Note: the PDK is modified. The flow below ran on ASAP7 with modified .lib files, in which the cells' delays, pin capacitances and power were randomly rescaled. The results are therefore not those of the original ASAP7. The other PDK files (.lef, .gds, wire RC) are unchanged.

==> src/rtl/carry_save_adder.sv <==
// carry_save_adder: sums N unsigned W-bit operands in a single clock.
// The operands go through a row of 3:2 compressors until two vectors remain.
// One carry-propagate add then merges those two vectors, and a register
// captures the result. All internal vectors are N+2 bits wide, which is
// enough to hold the largest possible total.
module carry_save_adder #(
    parameter int N = 9,
    parameter int W = 4
) (
    input  logic           clk,
    input  logic           rst,
    input  logic [W*N-1:0] a,
    input  logic           in_valid,
    output logic [N:0]     sum,
    output logic           cout,
    output logic           out_valid
);

    localparam int VW = N + 2;

    // The largest possible total must fit in VW bits. Otherwise the
    // discarded top carries would corrupt the result.
    localparam logic [63:0] MAX_TOTAL = 64'(N) * ((64'd1 << W) - 64'd1);
    localparam logic [63:0] LIMIT     = 64'd1 << VW;

    if ((N < 3) || (W < 1) || (MAX_TOTAL >= LIMIT)) begin : g_bad_params
        $fatal(1, "carry_save_adder: N*(2^W-1) must be < 2^(N+2), N >= 3, W >= 1");
    end

    // Full-adder row: bitwise sum vector of three inputs.
    function automatic logic [VW-1:0] csa_sum(
        input logic [VW-1:0] x,
        input logic [VW-1:0] y,
        input logic [VW-1:0] z
    );
        return x ^ y ^ z;
    endfunction

    // Full-adder row: majority carries shifted one place left.
    // The carry out of the top bit is dropped; it cannot occur here.
    function automatic logic [VW-1:0] csa_carry(
        input logic [VW-1:0] x,
        input logic [VW-1:0] y,
        input logic [VW-1:0] z
    );
        logic [VW-1:0] maj;
        maj = (x & y) | (x & z) | (y & z);
        return {maj[VW-2:0], 1'b0};
    endfunction

    logic [VW-1:0] acc_sum_s;
    logic [VW-1:0] acc_carry_s;
    logic [VW-1:0] operand_s;
    logic [VW-1:0] row_sum_s;
    logic [VW-1:0] row_carry_s;
    logic [VW-1:0] total_s;

    logic [N:0]    sum_r;
    logic          cout_r;
    logic          out_valid_r;

    // Compress the operands pairwise into a sum/carry vector pair,
    // then resolve that pair with one carry-propagate add.
    always_comb begin
        acc_sum_s   = {{(VW-W){1'b0}}, a[0 +: W]};
        acc_carry_s = {{(VW-W){1'b0}}, a[W +: W]};
        operand_s   = {VW{1'b0}};
        row_sum_s   = {VW{1'b0}};
        row_carry_s = {VW{1'b0}};
        for (int k = 2; k < N; k++) begin
            operand_s   = {{(VW-W){1'b0}}, a[k*W +: W]};
            row_sum_s   = csa_sum(acc_sum_s, acc_carry_s, operand_s);
            row_carry_s = csa_carry(acc_sum_s, acc_carry_s, operand_s);
            acc_sum_s   = row_sum_s;
            acc_carry_s = row_carry_s;
        end
        total_s = acc_sum_s + acc_carry_s;
    end

    // Result register. Reset wins over in_valid. The result holds
    // whenever no valid operand set is presented.
    always_ff @(posedge clk) begin
        if (rst) begin
            sum_r       <= {(N+1){1'b0}};
            cout_r      <= 1'b0;
            out_valid_r <= 1'b0;
        end else begin
            out_valid_r <= in_valid;
            if (in_valid) begin
                {cout_r, sum_r} <= total_s;
            end else begin
                {cout_r, sum_r} <= {cout_r, sum_r};
            end
        end
    end

    assign sum       = sum_r;
    assign cout      = cout_r;
    assign out_valid = out_valid_r;

endmodule

==> config.mk <==
export PLATFORM = asap7
export DESIGN_NAME = carry_save_adder
export DESIGN_NICKNAME = d
export VERILOG_FILES = /design/src/rtl/carry_save_adder.sv
export SDC_FILE = /design/constraint.sdc
export NUM_CORES = 1
export LEC_CHECK = 0
export BUFFER_PORTS_ARGS = -buffer_cell BUFx4_ASAP7_75t_R
export CORE_ASPECT_RATIO = 1.1
export CORE_MARGIN = 0.5
export CORE_UTILIZATION = 39
export CORNER = TC
export CTS_CLUSTER_DIAMETER = 10
export DETAILED_ROUTE_END_ITERATION = 8
export PLACE_DENSITY_LB_ADDON = 0.25
export SYNTH_ARGS = -nofsm -noshare
export SYNTH_HDL_FRONTEND = slang
export SYNTH_SLANG_ARGS = --single-unit
export TC_NLDM_LIB_FILES = /design/modified/asap7sc7p5t_AO_RVT_TT_nldm_211120.lib /design/modified/asap7sc7p5t_INVBUF_RVT_TT_nldm_220122.lib /design/modified/asap7sc7p5t_OA_RVT_TT_nldm_211120.lib /design/modified/asap7sc7p5t_SIMPLE_RVT_TT_nldm_211120.lib /design/modified/asap7sc7p5t_SEQ_RVT_TT_nldm_220123.lib
==> constraint.sdc <==
# times in ps, capacitances in fF
create_clock -name clk -period 2040 [get_ports clk]
set_input_delay 306 -clock clk [delete_from_list [all_inputs] [get_ports clk]]
set_output_delay 306 -clock clk [all_outputs]
set_load 2 [all_outputs]
==> asap7_excerpts/config.mk <==
# Excerpt of asap7/config.mk
# A value set with ?= is a default, which the design's own settings replace.
export DONT_USE_CELLS          = *x1p*_ASAP7* *xp*_ASAP7*
export DONT_USE_CELLS          += SDF* ICG*
export IO_PLACER_H             ?= M4
export IO_PLACER_V             ?= M5
export MIN_ROUTING_LAYER       ?= M2
export MIN_CLK_ROUTING_LAYER   ?= M4
export MAX_ROUTING_LAYER       ?= M7
==> asap7_excerpts/tech.lef <==
# Excerpt of asap7/lef/asap7_tech_1x_201209.lef
LAYER M2
  TYPE ROUTING ;
  DIRECTION HORIZONTAL ;
  WIDTH 0.018 ;
  PITCH 0.045 0.036 ;
END M2
LAYER M3
  TYPE ROUTING ;
  DIRECTION VERTICAL ;
  PITCH 0.036 ;
  WIDTH 0.018 ;
END M3
LAYER M4
  TYPE ROUTING ;
  DIRECTION HORIZONTAL ;
  PITCH 0.048 ;
  WIDTH 0.024 ;
END M4
LAYER M5
  TYPE ROUTING ;
  DIRECTION VERTICAL ;
  PITCH 0.048 ;
  WIDTH 0.024 ;
END M5
LAYER M6
  TYPE ROUTING ;
  DIRECTION HORIZONTAL ;
  PITCH 0.064 ;
  WIDTH 0.032 ;
END M6
LAYER M7
  TYPE ROUTING ;
  DIRECTION VERTICAL ;
  PITCH 0.064 ;
  WIDTH 0.032 ;
  TYPE ROUTING ;
  DIRECTION VERTICAL ;
END M7
# Excerpt of asap7/lef/asap7sc7p5t_28_R_1x_220121a.lef
SITE asap7sc7p5t
  CLASS CORE ;
  SIZE 0.054 BY 0.270 ;
END asap7sc7p5t
==> asap7_excerpts/setRC.tcl <==
# Excerpt of asap7/setRC.tcl
# Resistance in kohm and capacitance in fF, per um of wire. Final timing uses extracted values instead.
set_layer_rc -layer M2 -resistance 4.62311E-02 -capacitance 1.84542E-01
set_layer_rc -layer M3 -resistance 3.63251E-02 -capacitance 1.53955E-01
set_layer_rc -layer M4 -resistance 2.03083E-02 -capacitance 1.89434E-01
set_layer_rc -layer M5 -resistance 1.93005E-02 -capacitance 1.71593E-01
set_layer_rc -layer M6 -resistance 1.18619E-02 -capacitance 1.76146E-01
set_layer_rc -layer M7 -resistance 1.25311E-02 -capacitance 1.47030E-01
set_wire_rc -signal -resistance 3.23151E-02 -capacitance 1.73323E-01
set_wire_rc -clock -resistance 5.13971E-02 -capacitance 1.44549E-01
==> asap7_excerpts/modified/cells.lib <==
/* modified .lib: these are not the original PDK's values */
/* Excerpt of the modified library that the flow read. It holds, for a selection of cell families,
   the type with the most total area after synthesis of run 1. It also covers part of the worst
   setup path after layout of run 1. Some of that path's arcs have their delay table, with only the
   index points near the path's slews and loads. Where several tables fit an arc's edges, the
   slowest sets its delay; tables that set no delay on this path are left out. The other tables are
   samples, cut to their first index points. All files have the units and conditions of the first.
   Other cells, attributes and tables are omitted. */
/* /design/modified/asap7sc7p5t_AO_RVT_TT_nldm_211120.lib (modified) */
library (asap7sc7p5t_AO_RVT_TT_nldm_211120) {
  delay_model : table_lookup;
  capacitive_load_unit (1,ff);
  leakage_power_unit : "1pW";
  time_unit : "1ps";
  voltage_unit : "1V";
  input_threshold_pct_fall : 50;
  input_threshold_pct_rise : 50;
  nom_voltage : 0.7;
  output_threshold_pct_fall : 50;
  output_threshold_pct_rise : 50;
  slew_lower_threshold_pct_fall : 10;
  slew_lower_threshold_pct_rise : 10;
  slew_upper_threshold_pct_fall : 90;
  slew_upper_threshold_pct_rise : 90;
  lu_table_template (delay_template_7x7_x1) {
    variable_1 : input_net_transition;
    variable_2 : total_output_net_capacitance;
  }
  cell (AO21x1_ASAP7_75t_R) {
    area : 0.08748;
    leakage_power () {
      value : 65.5198;
    }
    pin (Y) {
      direction : output;
      function : "(A1 * A2) + (B)";
      timing () {
        related_pin : "A2";
        timing_sense : positive_unate;
        timing_type : combinational;
        cell_rise (delay_template_7x7_x1) {
          index_1 ("10, 20, 40, 80");
          index_2 ("0.72, 1.44");
          values ( \
            "31.3429, 36.9767", \
            "36.2915, 41.9047", \
            "43.1503, 48.9116", \
            "52.647, 58.4917" \
          );
        }
      }
    }
    pin (A1) {
      direction : input;
      capacitance : 0.539344;
      rise_capacitance : 0.539344;
      fall_capacitance : 0.531055;
    }
    pin (A2) {
      direction : input;
      capacitance : 0.552919;
      rise_capacitance : 0.552919;
      fall_capacitance : 0.552522;
    }
    pin (B) {
      direction : input;
      capacitance : 0.553615;
      rise_capacitance : 0.547575;
      fall_capacitance : 0.553615;
    }
  }
}
/* /design/modified/asap7sc7p5t_INVBUF_RVT_TT_nldm_220122.lib (modified) */
library (asap7sc7p5t_INVBUF_RVT_TT_nldm_211120) {
  lu_table_template (delay_template_7x7_x1) {
    variable_1 : input_net_transition;
    variable_2 : total_output_net_capacitance;
  }
  power_lut_template (power_template_7x7_x1) {
    variable_1 : input_transition_time;
    variable_2 : total_output_net_capacitance;
  }
  cell (BUFx2_ASAP7_75t_R) {
    area : 0.0729;
    leakage_power () {
      value : 99.591;
    }
    pin (Y) {
      direction : output;
      function : "A";
    }
    pin (A) {
      direction : input;
      capacitance : 0.395366;
      rise_capacitance : 0.395366;
      fall_capacitance : 0.39533;
    }
  }
  cell (BUFx4_ASAP7_75t_R) {
    area : 0.10206;
    pin (Y) {
      direction : output;
      function : "A";
      timing () {
        related_pin : "A";
        timing_sense : positive_unate;
        timing_type : combinational;
        cell_rise (delay_template_7x7_x1) {
          index_1 ("5, 10");
          index_2 ("2.88, 5.76, 11.52");
          values ( \
            "35.1629, 40.8236, 50.4813", \
            "37.605, 43.5144, 53.0355" \
          );
        }
      }
    }
    pin (A) {
      direction : input;
      capacitance : 0.398676;
      rise_capacitance : 0.398676;
      fall_capacitance : 0.39856;
    }
  }
  cell (INVx1_ASAP7_75t_R) {
    area : 0.04374;
    leakage_power () {
      value : 37.8575;
    }
    pin (Y) {
      direction : output;
      function : "!A";
      timing () {
        related_pin : "A";
        timing_sense : negative_unate;
        timing_type : combinational;
        cell_rise (delay_template_7x7_x1) {
          index_1 ("40, 80");
          index_2 ("0.72, 1.44, 2.88");
          values ( \
            "18.3572, 24.2174, 33.0362", \
            "24.668, 32.9043, 45.3266" \
          );
        }
      }
      internal_power () {
        related_pin : "A";
        rise_power (power_template_7x7_x1) {
          index_1 ("5, 10");
          index_2 ("0.72, 1.44, 2.88");
          values ( \
            "0.0875347, 0.089825, 0.0913723", \
            "0.0836906, 0.0858514, 0.086513" \
          );
        }
      }
    }
    pin (A) {
      direction : input;
      capacitance : 0.595131;
      rise_capacitance : 0.595131;
      fall_capacitance : 0.594861;
    }
  }
}
/* /design/modified/asap7sc7p5t_OA_RVT_TT_nldm_211120.lib (modified) */
library (asap7sc7p5t_OA_RVT_TT_nldm_211120) {
  lu_table_template (delay_template_7x7_x1) {
    variable_1 : input_net_transition;
    variable_2 : total_output_net_capacitance;
  }
  cell (OA211x2_ASAP7_75t_R) {
    area : 0.11664;
    leakage_power () {
      value : 72.8852;
    }
    pin (Y) {
      direction : output;
      function : "(A1 * B * C) + (A2 * B * C)";
      timing () {
        related_pin : "A1";
        timing_sense : positive_unate;
        timing_type : combinational;
        cell_rise (delay_template_7x7_x1) {
          index_1 ("5, 10");
          index_2 ("1.44, 2.88");
          values ( \
            "29.1751, 33.8182", \
            "30.7377, 35.3866" \
          );
        }
      }
    }
    pin (A1) {
      direction : input;
      capacitance : 0.409997;
      rise_capacitance : 0.405823;
      fall_capacitance : 0.409997;
    }
    pin (A2) {
      direction : input;
      capacitance : 0.434203;
      rise_capacitance : 0.433987;
      fall_capacitance : 0.434203;
    }
    pin (B) {
      direction : input;
      capacitance : 0.330802;
      rise_capacitance : 0.330802;
      fall_capacitance : 0.325541;
    }
    pin (C) {
      direction : input;
      capacitance : 0.339741;
      rise_capacitance : 0.339741;
      fall_capacitance : 0.332519;
    }
  }
}
/* /design/modified/asap7sc7p5t_SIMPLE_RVT_TT_nldm_211120.lib (modified) */
library (asap7sc7p5t_SIMPLE_RVT_TT_nldm_211120) {
  lu_table_template (delay_template_7x7_x1) {
    variable_1 : input_net_transition;
    variable_2 : total_output_net_capacitance;
  }
  power_lut_template (power_template_7x7_x1) {
    variable_1 : input_transition_time;
    variable_2 : total_output_net_capacitance;
  }
  cell (AND2x2_ASAP7_75t_R) {
    area : 0.08748;
    leakage_power () {
      value : 149.786;
    }
    pin (Y) {
      direction : output;
      function : "(A * B)";
      timing () {
        related_pin : "A";
        timing_sense : positive_unate;
        timing_type : combinational;
        cell_rise (delay_template_7x7_x1) {
          index_1 ("5, 10");
          index_2 ("1.44, 2.88");
          values ( \
            "35.1227, 41.5992", \
            "37.312, 43.7691" \
          );
        }
      }
    }
    pin (A) {
      direction : input;
      capacitance : 0.420494;
      rise_capacitance : 0.420494;
      fall_capacitance : 0.40899;
    }
    pin (B) {
      direction : input;
      capacitance : 0.4579;
      rise_capacitance : 0.457642;
      fall_capacitance : 0.4579;
    }
  }
  cell (FAx1_ASAP7_75t_R) {
    area : 0.20412;
    leakage_power () {
      value : 157.02;
    }
    pin (CON) {
      direction : output;
      function : "(!A * !B) + (!A * !CI) + (!B * !CI)";
      timing () {
        related_pin : "CI";
        timing_sense : negative_unate;
        timing_type : combinational;
        when : "(A * !B)";
        cell_fall (delay_template_7x7_x1) {
          index_1 ("20, 40, 80, 160");
          index_2 ("1.44, 2.88");
          values ( \
            "34.3347, 46.9013", \
            "43.9248, 56.4824", \
            "57.3476, 74.0793", \
            "74.9965, 97.067" \
          );
        }
      }
      internal_power () {
        related_pin : "CI";
        when : "(!A * B)";
        rise_power (power_template_7x7_x1) {
          index_1 ("5, 10");
          index_2 ("0.72, 1.44, 2.88");
          values ( \
            "0.195913, 0.196674, 0.197394", \
            "0.194527, 0.195197, 0.196083" \
          );
        }
      }
    }
    pin (SN) {
      direction : output;
      function : "(A * B * !CI) + (A * !B * CI) + (!A * B * CI) + (!A * !B * !CI)";
    }
    pin (A) {
      direction : input;
      capacitance : 1.75388;
      rise_capacitance : 1.75036;
      fall_capacitance : 1.75388;
    }
    pin (B) {
      direction : input;
      capacitance : 1.91684;
      rise_capacitance : 1.91603;
      fall_capacitance : 1.91684;
    }
    pin (CI) {
      direction : input;
      capacitance : 1.43468;
      rise_capacitance : 1.43261;
      fall_capacitance : 1.43468;
    }
  }
  cell (NAND2x1_ASAP7_75t_R) {
    area : 0.08748;
    leakage_power () {
      value : 46.5301;
    }
    pin (Y) {
      direction : output;
      function : "(!A) + (!B)";
      timing () {
        related_pin : "A";
        timing_sense : negative_unate;
        timing_type : combinational;
        cell_rise (delay_template_7x7_x1) {
          index_1 ("5, 10");
          index_2 ("0.72, 1.44, 2.88");
          values ( \
            "14.7355, 18.9446, 27.1544", \
            "17.1713, 21.5187, 29.701" \
          );
        }
      }
    }
    pin (A) {
      direction : input;
      capacitance : 1.03969;
      rise_capacitance : 1.03969;
      fall_capacitance : 1.00167;
    }
    pin (B) {
      direction : input;
      capacitance : 1.03985;
      rise_capacitance : 1.03829;
      fall_capacitance : 1.03985;
    }
  }
  cell (NOR2x1_ASAP7_75t_R) {
    area : 0.08748;
    leakage_power () {
      value : 50.8789;
    }
    pin (Y) {
      direction : output;
      function : "(!A * !B)";
      timing () {
        related_pin : "A";
        timing_sense : negative_unate;
        timing_type : combinational;
        cell_rise (delay_template_7x7_x1) {
          index_1 ("5, 10");
          index_2 ("0.72, 1.44, 2.88");
          values ( \
            "12.06, 15.7057, 22.8878", \
            "14.0138, 17.6883, 24.9077" \
          );
        }
      }
    }
    pin (A) {
      direction : input;
      capacitance : 0.871183;
      rise_capacitance : 0.838456;
      fall_capacitance : 0.871183;
    }
    pin (B) {
      direction : input;
      capacitance : 0.884947;
      rise_capacitance : 0.884947;
      fall_capacitance : 0.882798;
    }
  }
  cell (OR3x1_ASAP7_75t_R) {
    area : 0.08748;
    leakage_power () {
      value : 65.1991;
    }
    pin (Y) {
      direction : output;
      function : "(A) + (B) + (C)";
      timing () {
        related_pin : "A";
        timing_sense : positive_unate;
        timing_type : combinational;
        cell_rise (delay_template_7x7_x1) {
          index_1 ("5, 10, 20");
          index_2 ("0.72, 1.44");
          values ( \
            "15.8326, 19.4743", \
            "17.8267, 21.4615", \
            "21.2479, 24.8916" \
          );
        }
      }
    }
    pin (A) {
      direction : input;
      capacitance : 0.490952;
      rise_capacitance : 0.490952;
      fall_capacitance : 0.489212;
    }
    pin (B) {
      direction : input;
      capacitance : 0.459041;
      rise_capacitance : 0.449647;
      fall_capacitance : 0.459041;
    }
    pin (C) {
      direction : input;
      capacitance : 0.459279;
      rise_capacitance : 0.449008;
      fall_capacitance : 0.459279;
    }
  }
  cell (TIELOx1_ASAP7_75t_R) {
    area : 0.04374;
    leakage_power () {
      value : 1.05958;
    }
    pin (L) {
      direction : output;
      function : "0";
    }
  }
  cell (XNOR2x2_ASAP7_75t_R) {
    area : 0.16038;
    leakage_power () {
      value : 127.73;
    }
    pin (Y) {
      direction : output;
      function : "(A * B) + (!A * !B)";
      timing () {
        related_pin : "B";
        timing_sense : negative_unate;
        timing_type : combinational;
        when : "!A";
        cell_fall (delay_template_7x7_x1) {
          index_1 ("20, 40");
          index_2 ("1.44, 2.88, 5.76");
          values ( \
            "60.4164, 66.1751, 75.5583", \
            "66.6156, 72.3668, 81.7424" \
          );
        }
      }
    }
    pin (A) {
      direction : input;
      capacitance : 1.02129;
      rise_capacitance : 1.01681;
      fall_capacitance : 1.02129;
    }
    pin (B) {
      direction : input;
      capacitance : 0.987365;
      rise_capacitance : 0.987365;
      fall_capacitance : 0.877559;
    }
  }
}
/* /design/modified/asap7sc7p5t_SEQ_RVT_TT_nldm_220123.lib (modified) */
library (asap7sc7p5t_SEQ_RVT_TT_nldm_220123) {
  lu_table_template (delay_template_7x7) {
    variable_1 : input_net_transition;
    variable_2 : total_output_net_capacitance;
  }
  power_lut_template (passive_power_template_7x1) {
    variable_1 : input_transition_time;
  }
  cell (DFFHQNx1_ASAP7_75t_R) {
    area : 0.2916;
    leakage_power () {
      value : 133.247;
    }
    pin (QN) {
      direction : output;
      function : "IQN";
      timing () {
        related_pin : "CLK";
        timing_sense : non_unate;
        timing_type : rising_edge;
        cell_rise (delay_template_7x7) {
          index_1 ("5, 10");
          index_2 ("0.72, 1.44");
          values ( \
            "51.1053, 56.4168", \
            "52.9863, 58.3038" \
          );
        }
      }
    }
    pin (CLK) {
      direction : input;
      capacitance : 0.484231;
      rise_capacitance : 0.483956;
      fall_capacitance : 0.484231;
      internal_power () {
        when : "(!D * !QN)";
        fall_power (passive_power_template_7x1) {
          index_1 ("5, 10");
          values ( \
            "0.522192, 0.519069" \
          );
        }
      }
    }
    pin (D) {
      direction : input;
      capacitance : 0.569998;
      rise_capacitance : 0.569998;
      fall_capacitance : 0.56682;
    }
    ff (IQN,IQNN) {
      clocked_on : "CLK";
      next_state : "!D";
    }
  }
}
The following results are with the modified .lib, not the original.
Cells and area after synthesis of run 1, for the excerpt's cell types
{ "synth_cells_by_type": {"columns": ["cell_type", "n", "area_um2"], "rows": [
  ["FAx1", 26, 5.307],
  ["DFFHQNx1", 9, 2.624],
  ["INVx1", 51, 2.231],
  ["XNOR2x2", 8, 1.283],
  ["BUFx2", 8, 0.583],
  ["AND2x2", 5, 0.437],
  ["AO21x1", 5, 0.437],
  ["NAND2x1", 5, 0.437],
  ["OA211x2", 3, 0.350],
  ["NOR2x1", 3, 0.262],
  ["OR3x1", 1, 0.087],
  ["TIELOx1", 1, 0.044],
  ["types not in the excerpt (12)", 23, 3.106],
  ["total", 148, 17.190]
]} }

Worst setup path after layout of run 1, arc by arc
Loads are pin plus wire capacitance. Wire resistance can move a delay away from a plain table lookup.
{ "layout_launch": {"kind": "input port to flip-flop", "port_arrival_ps": 306.0} }
{ "layout_arcs": {"columns": ["cell_type", "arc", "edge_in_out", "wire_delay_in_ps", "input_transition_ps", "load_cap_fF", "arc_delay_ps", "out_arrival_ps"], "rows": [
  ["BUFx4", "A to Y", "rise to rise", 0.0, 0.1, 0.68, 28.6, 334.6],
  ["INVx1", "A to Y", "rise to fall", 0.1, 13.4, 1.99, 15.2, 349.9],
  ["FAx1", "B to CON", "fall to rise", 0.1, 19.7, 1.99, 52.2, 402.3],
  ["FAx1", "CON to SN", "rise to fall", 0.0, 79.2, 0.69, 34.6, 437.0],
  ["INVx1", "A to Y", "fall to rise", 0.1, 42.8, 1.61, 25.8, 462.8],
  ["FAx1", "CI to CON", "rise to fall", 0.1, 29.7, 2.03, 44.1, 507.0],
  ["FAx1", "CON to SN", "fall to rise", 0.0, 74.7, 0.66, 40.1, 547.2],
  ["INVx1", "A to Y", "rise to fall", 0.1, 55.6, 1.59, 24.4, 571.6],
  ["FAx1", "CI to CON", "fall to rise", 0.1, 27.7, 1.99, 53.1, 624.8],
  ["FAx1", "CON to SN", "rise to fall", 0.0, 82.0, 1.61, 47.4, 672.2],
  ["FAx1", "CI to CON", "fall to rise", 0.1, 77.3, 2.05, 76.4, 748.7],
  ["FAx1", "CON to SN", "rise to fall", 0.0, 99.3, 0.67, 36.9, 785.6],
  ["INVx1", "A to Y", "fall to rise", 0.0, 55.3, 1.51, 28.0, 813.7],
  ["FAx1", "CI to CON", "rise to fall", 0.1, 32.2, 2.05, 45.4, 859.2],
  ["FAx1", "CON to SN", "fall to rise", 0.0, 60.7, 1.49, 47.9, 907.2],
  ["FAx1", "CI to SN", "rise to fall", 0.1, 81.7, 1.58, 111.7, 1019.0],
  ["FAx1", "CI to SN", "fall to fall", 0.2, 79.1, 1.83, 118.3, 1137.5],
  ["FAx1", "A to CON", "fall to rise", 0.1, 92.0, 2.45, 81.3, 1218.9],
  ["FAx1", "CI to CON", "rise to fall", 0.2, 105.9, 1.68, 66.1, 1285.2],
  ["INVx1", "A to Y", "fall to rise", 0.1, 78.2, 2.26, 39.4, 1324.6],
  ["AO21x1", "A2 to Y", "rise to rise", 0.3, 46.7, 0.64, 44.1, 1368.9],
  ["AO21x1", "A2 to Y", "rise to rise", 0.0, 21.7, 0.44, 34.7, 1403.7],
  ["AO22x1", "B2 to Y", "rise to rise", 0.0, 19.0, 1.64, 50.0, 1453.7],
  ["XNOR2x2", "B to Y", "rise to fall", 0.1, 35.5, 1.02, 63.5, 1517.4],
  ["AOI21x1", "A2 to Y", "fall to rise", 0.1, 16.6, 0.65, 22.2, 1539.6]
]} }
{ "layout_path_end": {"arrival_ps": 1539.7, "required_ps": 2080.7, "path_slack_ps": 541.1} }

The following results are with the modified .lib, not the original.
==> results.md, run 1 <==
- Status: completed
- Core ar.: 42.3 um2
- Worst Path Max Fanout: 3
- Post-CTS sizing: 0
- Slowest CP cell: FAx1
- Pre-Repair DR Iteration Count: 4
- Leading area contributor after synthesis: FAx1
- Critical Path AT: 1540 ps
- Worst Skew: 0 ps
- GRT overflow: 0
- Final critical-path required period: 1499 ps
- Routed WL: 235 um
- Number of fill cells: 240
- Setup Total Neg Slack: 0 ps
- Synth Area per Inst: 0.116 um2
- Via/cell ratio: 4.62
- Antenna cells: 0
- Post-Syn Area: 17.2 um2
- TritonCTS clock tree: built
- Max-slew violations: 0
- Nets: 259
- Most frequent CP cell: FAx1
- CP required: 2081 ps
- Post-synth top area share: 0.309
- Die Area: 58.4 um2
- Proportion of layout cells with a drive suffix above 1: 0.404
- Die Wd: 7.33 um
- Final setup vio count: 0
- Initial DRC Count: 26
- Peak Freq: 667 MHz
- Largest net degree at the start of global routing: 12
- Clock tree buffer depth: 2
- Drt wl/cell: 0.967 um
- First-pass GRT wire length: 440 um
- # IOs: 51
- Clock Pin Slew Worst Setup and Hold Paths: 24 ps
- CTS hold repair buffers: 0
- Post-synth ARST share: 0
- Die H: 7.96 um
- GP Congestion: 0.506
- Clk sinks: 9
- Most numerous cell in the Yosys netlist: INVx1
- Setup bufs post-CTS: 0
- DRC viols: 0
- Yosys synthesis warning count: 1
- Worst relative slew slack: 0.568
- Latest clock arrival within the worst-skew pair: 57 ps
- FF+latch count, synth: 9
- Ranking of synthesized cells by area: FAx1 31%, DFFHQNx1 15%, INVx1 13%
- Final hold vios: 0
- Htree depth: 1
- Post-route ant nets: 0
- CTS Buf Count: 3
- Total routing usage reported by global routing: 0.0589
- Seq/Total Area, Yosys: 0.153
- Placed cells: 239
- Worst slew pin tran: 138 ps
- Hold Crit Class: flip-flop to flip-flop
- Starting density of the core: 0.407
- RSZ-0062 raised after global routing: false
- Top cells by count, synth: 51 x INVx1, 26 x FAx1, 9 x DFFHQNx1, 8 x BUFx2, 8 x XNOR2x2
- Synth unique cells: 24
- Vias in the first global route: 1,238
- Num rows: 25
- Max Cap Viol: 0
- Dpl hpwl: 243 um
- Critical path, cell by cell: BUFx4 > INVx1 > FAx1 > INVx1 > FAx1 > INVx1 > FAx1 > FAx1 > INVx1 > FAx1 > FAx1 > FAx1 > FAx1 > FAx1 > INVx1 > AO21x1 > AO21x1 > AO22x1 > XNOR2x2 > AOI21x1
- Crit path buffers/inverters: 6
- Vias: 1,122
- Critical path class: primary input to flip-flop
- Non-Filler Instances: 243
- Slowest stage delay, CP: 118 ps
- Ys flop type: DFFHQNx1
- Fin crit share: 0.735
- Area grow syn2layout: 35.5%
- Port Buf Inserts: 47
- Root Buffer: BUFx2
- Crit end category: flip-flop
- Post-synthesis cell count: 148
- CP top delay family: adder cells
- Startpoint types: primary input
-- cell type report --
| type | count | area [um2] | share of cell area |
|---|---|---|---|
| Tap cell | 50 | 1.46 | 0.0626 |
| Timing Repair Buffer | 47 | 4.80 | 0.206 |
| Inverter | 51 | 2.23 | 0.0958 |
| Sequential cell | 9 | 2.62 | 0.113 |
| Multi-Input combinational cell | 79 | 11.7 | 0.503 |
| Tie cell | 3 | 0.131 | 0.00564 |
| Clock buffer | 4 | 0.335 | 0.0144 |
-- state kept, by name, indices dropped and copies added, names as in the netlist --
signal / cells
out_valid: 1
sum: 8
-- final timing paths --
path,depth (start not counted),end,startpoint,slack [ps]
min,2,sum[7],sum[7],82
min reg2reg,2,sum[7],sum[7],82
max reg2reg,3,sum[0],sum[0],1884
max,20,sum[6],a[6],541
-- worst min-delay path, stage by stage (launching register included) --
cell      delay (ps)
DFFHQNx1          59
NOR2x1            14
OA21x2            27
-- cell usage in the layout, fill, tap and decap left out, types with 2 or more instances in the layout --
cell type / instances
OA21x2: 3
AND2x2: 5
AOI21x1: 2
FAx1: 26
TIELOx1: 3
XOR2x2: 4
BUFx4: 47
AND3x1: 2
AO21x1: 5
NOR2x1: 3
NAND2x1: 5
BUFx2: 3
DFFHQNx1: 9
XNOR2x1: 3
INVx1: 51
MAJx2: 3
OA211x2: 3
XNOR2x2: 8
-- metal layers --
layer  track usage  vias to the layer above  wire length (um)
M4          0.0269                       17                29
M2           0.112                      585                69
M3           0.123                       75               120
M7               0                        -                 0
M6               0                        0                 0
M5          0.0238                        0                15
M1               -                      445                 -
-- stage by stage --
step / hold slack, ps / setup slack, ps / instance area [um2] / utilization
final: 81.9 / 541 / 23.3 / 0.551
after global routing: 85.1 / 475 / 23.3 / 0.551
after CTS: 82.2 / 525 / 23.3 / 0.551
after detailed placement: 82.6 / 463 / 22.9 / 0.543
after global placement: 81.4 / 473 / 22.9 / 0.543
after floorplan: 79.5 / 569 / 17.3 / -
-- logic make-up after synthesis --
kind of cell,after synthesis,share of synthesized area
XOR/XNOR,15,0.142
AO/OA/AOI/OAI,15,0.0950
AND/OR/NAND/NOR,20,0.112
flip-flops,9,0.153
other,1,0.00254
adder cells (fa/ha/maj),29,0.332
buffers and inverters,59,0.164
Power of run 1 is not shown: default switching activity piles up to over one toggle a cycle in this logic, so the estimate is an artifact.
==> run 2, diff against run 1 <==
ABC_AREA = 1   (was unset)
clock period = 1490 ps   (was 2040 ps; I/O delays follow)
The following results are with the modified .lib, not the original.
==> run 2 against run 1 <==
  * Largest cell class unchanged
  * Die area rose by 20%
  * Worst setup slack got worse by 340 ps
  * Final area is 18% higher
  * Count of clock-buffer cells in the layout stayed put
  * Global-route usage fell by 0.097 points
  * Hold slack better by 2.6 ps
  * Register-to-register slack worse by 560 ps
  * Via count rose by 25%
  * Core utilization shrank 3.0 points
  * Highest routed layer unchanged
  * Synthesized cell count rose by 43%
==> results.md, run 2 <==
- Critical path class: primary input to flip-flop
- Total routing usage reported by global routing: 0.0579
- Max-slew violations: 0
- Initial DRC Count: 29
- Clk sinks: 9
- Clock Pin Slew Worst Setup and Hold Paths: 25 ps
- Placed cells: 309
- Via/cell ratio: 4.46
- Top cells by count, synth: 79 x INVx1, 36 x OAI21x1, 26 x FAx1, 14 x NOR2x1, 11 x INVx2
- Area grow syn2layout: 29.9%
- Drt wl/cell: 0.856 um
- Worst relative slew slack: 0.293
- Ys flop type: DFFHQNx1
- R2R setup slack: 1322 ps
- Leading area contributor after synthesis: FAx1
- Routed M2 length: 81 um
- Max reg flops: 8
- Lkg Pwr: 12.5 nW
- Most numerous cell in the Yosys netlist: INVx1
- Htree depth: 1
- Max Cap Viol: 0
- Proportion of layout cells with a drive suffix above 1: 0.307
- Yosys synthesis warning count: 1
- Worst Path Max Fanout: 3
- Final hold vios: 0
- Die H: 8.71 um
- Die Area: 69.8 um2
- Status: completed
- Seq/Total Area, Yosys: 0.124
- Most common cell after layout, fill and taps aside: INVx1
- Post-synth top area share: 0.252
- Worst Skew: 0 ps
- Synth unique cells: 20
- TritonCTS clock tree: built
- Nets: 323
- Post-Syn Area: 21.1 um2
- # IOs: 51
- Hold Crit Class: flip-flop to flip-flop
- RSZ-0062 raised after global routing: false
- P per Cell Area: 4040 mW/mm2
- Most frequent cells in the layout: 79 x INVx1, 47 x BUFx4, 36 x OAI21x1
- DRC viols: 0
- Synth Area per Inst: 0.100 um2
- GP Congestion: 0.497
- Peak Freq: 777 MHz
- Post-route ant nets: 0
- Num rows: 28
- Post-CTS sizing: 0
- Starting density of the core: 0.401
- Root Buffer: BUFx2
- Setup Total Neg Slack: 0 ps
- Worst slew pin tran: 226 ps
- Core ar.: 52.7 um2
- Dpl hpwl: 286 um
- First-pass GRT wire length: 546 um
- Ranking of synthesized cells by area: FAx1 25%, OAI21x1 20%, INVx1 16%
- FF+latch count, synth: 9
- Die Wd: 8.01 um
- Final Util: 0.520
- Final setup vio count: 0
- GRT overflow: 0
- Largest net degree at the start of global routing: 10
- CTS Buf Count: 3
- Latest clock arrival within the worst-skew pair: 58 ps
- Crit end category: flip-flop
- Final critical-path required period: 1287 ps
- Routed WL: 268 um
- Setup bufs post-CTS: 0
- Antenna cells: 0
- Post-synthesis cell count: 211
- Routed wl M3: 144 um
- M4 WL post-DR: 32 um
- Vias: 1,397
- Port Buf Inserts: 47
- DP Area: 27.1 um2
- Post-route cell area: 27.4 um2
- Clock tree buffer depth: 2
- Fin crit share: 0.864
- Non-Filler Instances: 313
- CP required: 1535 ps
- Vias in the first global route: 1,519
- Startpoint types: primary input
- Critical Path AT: 1332 ps
- Post-synth ARST share: 0
- CTS hold repair buffers: 0
- Max IR drop VDD: 1030 uV
- Pre-Repair DR Iteration Count: 2
[run 2: cell count changes after synthesis, moves of 3 or more]
cell     previous run  this run
OA21x2              3         0
XNOR2x1             3         0
INVx3               0         6
NOR2x2              0         4
XNOR2x2             8         0
NOR2x1              3        14
INVx2               0        11
OAI21x1             0        36
INVx1              51        79
AND2x2              5         0
[run 2: kinds of logic after synthesis]
family | Yosys count | share of synthesized area
AO/OA/AOI/OAI | 44 | 0.238
flip-flops | 9 | 0.124
AND/OR/NAND/NOR | 23 | 0.109
other | 1 | 0.00207
buffers and inverters | 104 | 0.245
XOR/XNOR | 3 | 0.0235
adder cells (fa/ha/maj) | 27 | 0.258
[run 2: worst paths after layout]
check              start  endpoint  cells past startpoint
hold reg to reg   sum[3]    sum[3]                      2
setup / recovery    a[0]    sum[4]                     20
setup reg to reg  sum[4]    sum[4]                      3
hold / removal    sum[3]    sum[3]                      2
[run 2: cell type report]
| class | count | area [um2] |
|---|---|---|
| Timing Repair Buffer | 47 | 4.80 |
| Inverter | 97 | 4.62 |
| Clock buffer | 4 | 0.335 |
| Tie cell | 3 | 0.131 |
| Fill cell | 304 | 25.3 |
| Multi-Input combinational cell | 97 | 13.3 |
| Sequential cell | 9 | 2.62 |
| Tap cell | 56 | 1.63 |
[run 2: per-layer routing]
layer,share of wire,up-vias,global-route usage
M5,0.037,0,0.0215
M6,0,0,0
M2,0.30,709,0.106
M1,-,611,-
M7,0,-,0
M4,0.12,17,0.0313
M3,0.54,60,0.123
[run 2: critical path: stages]
cell and delay, ps:
BUFx4 34, FAx1 169, NOR2x2 56, INVx1 32, FAx1 99, FAx1 84, INVx1 26, FAx1 88
INVx1 25, FAx1 87, FAx1 86, INVx1 31, NOR2x1 28, INVx1 21, FAx1 45, FAx1 57
INVx1 34, XOR2x2 52, AO21x1 42, INVx2 11
[run 2: report_power, final]
part | internal, mW | switching [mW]
combinational | 0.0372 | 0.0572
sequential | 0.00985 | 0.000969
clock | 0.00315 | 0.00232
[run 2: metrics by stage]
| step | hold slack, ps | total power [mW] | setup WS (ps) |
|---|---|---|---|
| after floorplan | 84.4 | 0.0968 | 218 |
| after global placement | 84.6 | 0.106 | 129 |
| after detailed placement | 85.0 | 0.107 | 118 |
| after CTS | 84.9 | 0.112 | 185 |
| after global routing | 87.2 | 0.118 | 134 |
| final | 84.5 | 0.111 | 203 |
Note: power is estimated with default switching activity, not from simulation.
==> run 3, diff against run 2 <==
ABC_AREA = unset   (was 1)
The following results are with the modified .lib, not the original.
==> run 3 against run 2 <==
  * Core utilization is 3.4 points higher
  * Register-to-register slack improved by 12 ps
  * Clock skew did not move
  * Die area shrank 16%
  * Critical path depth unchanged
  * Flip-flop and latch count unchanged
  * First-iteration DRC count increased by 21%
  * Largest cell class unchanged
==> results.md, run 3 (synthesis results as in run 1) <==
- Status: completed
- Critical path class: primary input to flip-flop
- Peak Freq: 711 MHz
- CP required: 1532 ps
- WHS: 82.8 ps
- Critical Path Start: a[6]
- Worst slew pin tran: 136 ps
- Vias in the first global route: 1,247
- Area grow syn2layout: 36.3%
- Final setup vio count: 0
- Port Buf Inserts: 47
- Num rows: 25
- TritonCTS clock tree: built
- R2r startpoint: sum[0]
- Starting density of the core: 0.407
- Startpoint types: primary input
- Latest clock arrival within the worst-skew pair: 57 ps
- Worst Path Max Fanout: 3
- Setup bufs post-CTS: 0
- Max Cap Viol: 0
- Total routing usage reported by global routing: 0.0610
- # IOs: 51
- Final Util: 0.554
- CTS Buf Count: 3
- Post-route cell area: 23.4 um2
- Vias: 1,115
- GRT overflow: 0
- Max-slew violations: 0
- DP Area: 23.1 um2
- Final critical-path required period: 1407 ps
- Routed WL: 239 um
- Proportion of layout cells with a drive suffix above 1: 0.407
- Most common cell after layout, fill and taps aside: INVx1
- Die Area: 58.4 um2
- Number of fill cells: 235
- GP Congestion: 0.513
- Drt wl/cell: 0.980 um
- Post-CTS sizing: 0
- First-pass GRT wire length: 459 um
- Final hold vios: 0
- DRC viols: 0
- Clk sinks: 9
- Core ar.: 42.3 um2
- Clock Pin Slew Worst Setup and Hold Paths: 25 ps
- Post-route ant nets: 0
- Crit end category: flip-flop
- Critical Path AT: 1448 ps
- Clock tree buffer depth: 2
- Pre-Repair DR Iteration Count: 2
- Die H: 7.96 um
- Largest net degree at the start of global routing: 12
- Hold Crit Class: flip-flop to flip-flop
- Setup Total Neg Slack: 0 ps
- Root Buffer: BUFx2
- Die Wd: 7.33 um
- RSZ-0062 raised after global routing: false
- Fin crit share: 0.944
- Reg area: 2.62 um2
- Most frequent cells in the layout: 51 x INVx1, 47 x BUFx4, 26 x FAx1
- Dpl hpwl: 243 um
- CTS hold repair buffers: 0
- Worst relative slew slack: 0.576
- Worst Skew: 0 ps
- Via/cell ratio: 4.57
- Area of the multi-input gates: 11.7 um2
- Htree depth: 1
- HP Start: sum[7]
- Antenna cells: 0
- Nets: 260
- R2R setup slack: 1334 ps
- Max reg flops: 8
- Initial DRC Count: 35
[run 3: cell count changes in the layout (fill, tap and decap cells not counted), sizes merged, moves of 2 or more]
cell | before | now
AND2 | 0 | 5
AND3 | 0 | 3
AOI21 | 0 | 2
INV | 97 | 51
MAJ | 1 | 3
NOR2 | 18 | 3
OA21 | 0 | 3
OAI21 | 36 | 0
XNOR2 | 0 | 11
[run 3: final cells by class]
cell class | instances | share of cell area
inverters | 51 | 0.0952
repair buffers | 48 | 0.211
flip-flops and latches | 9 | 0.112
tie cells | 3 | 0.00560
clock buffers | 4 | 0.0143
well taps | 50 | 0.0622
multi-input cells | 79 | 0.500
[run 3: worst paths after layout]
check | end | cells after the start
min reg2reg | sum[7] | 2
max | sum[6] | 20
max reg2reg | sum[0] | 3
min | sum[7] | 2
[run 3: metal layers]
metal,track usage,wire length (um),vias to the layer above
M1,-,-,446
M2,0.116,74,588
M3,0.127,121,66
M4,0.0299,29,15
M5,0.0238,14,0
M6,0,0,0
M7,0,0,-
[run 3: worst max-delay path, stage by stage]
cell and delay (ps):
BUFx4 29, INVx1 16, FAx1 88, INVx1 26, FAx1 83, INVx1 24
FAx1 99, FAx1 111, INVx1 28, FAx1 94, FAx1 111, FAx1 116
FAx1 80, FAx1 64, INVx1 39, AO21x1 44, AO21x1 35, AO22x1 50
XNOR2x2 63, AOI21x1 22
[run 3: per-stage QoR]
stage          instances  worst slack (ps)
2_1_floorplan        150               102
3_3_place_gp         240              26.5
3_5_place_dp         240              11.2
4_1_cts              244              74.6
5_1_grt              244              19.7
6_report             244              83.3
Power of run 3 is left out for the same reason.
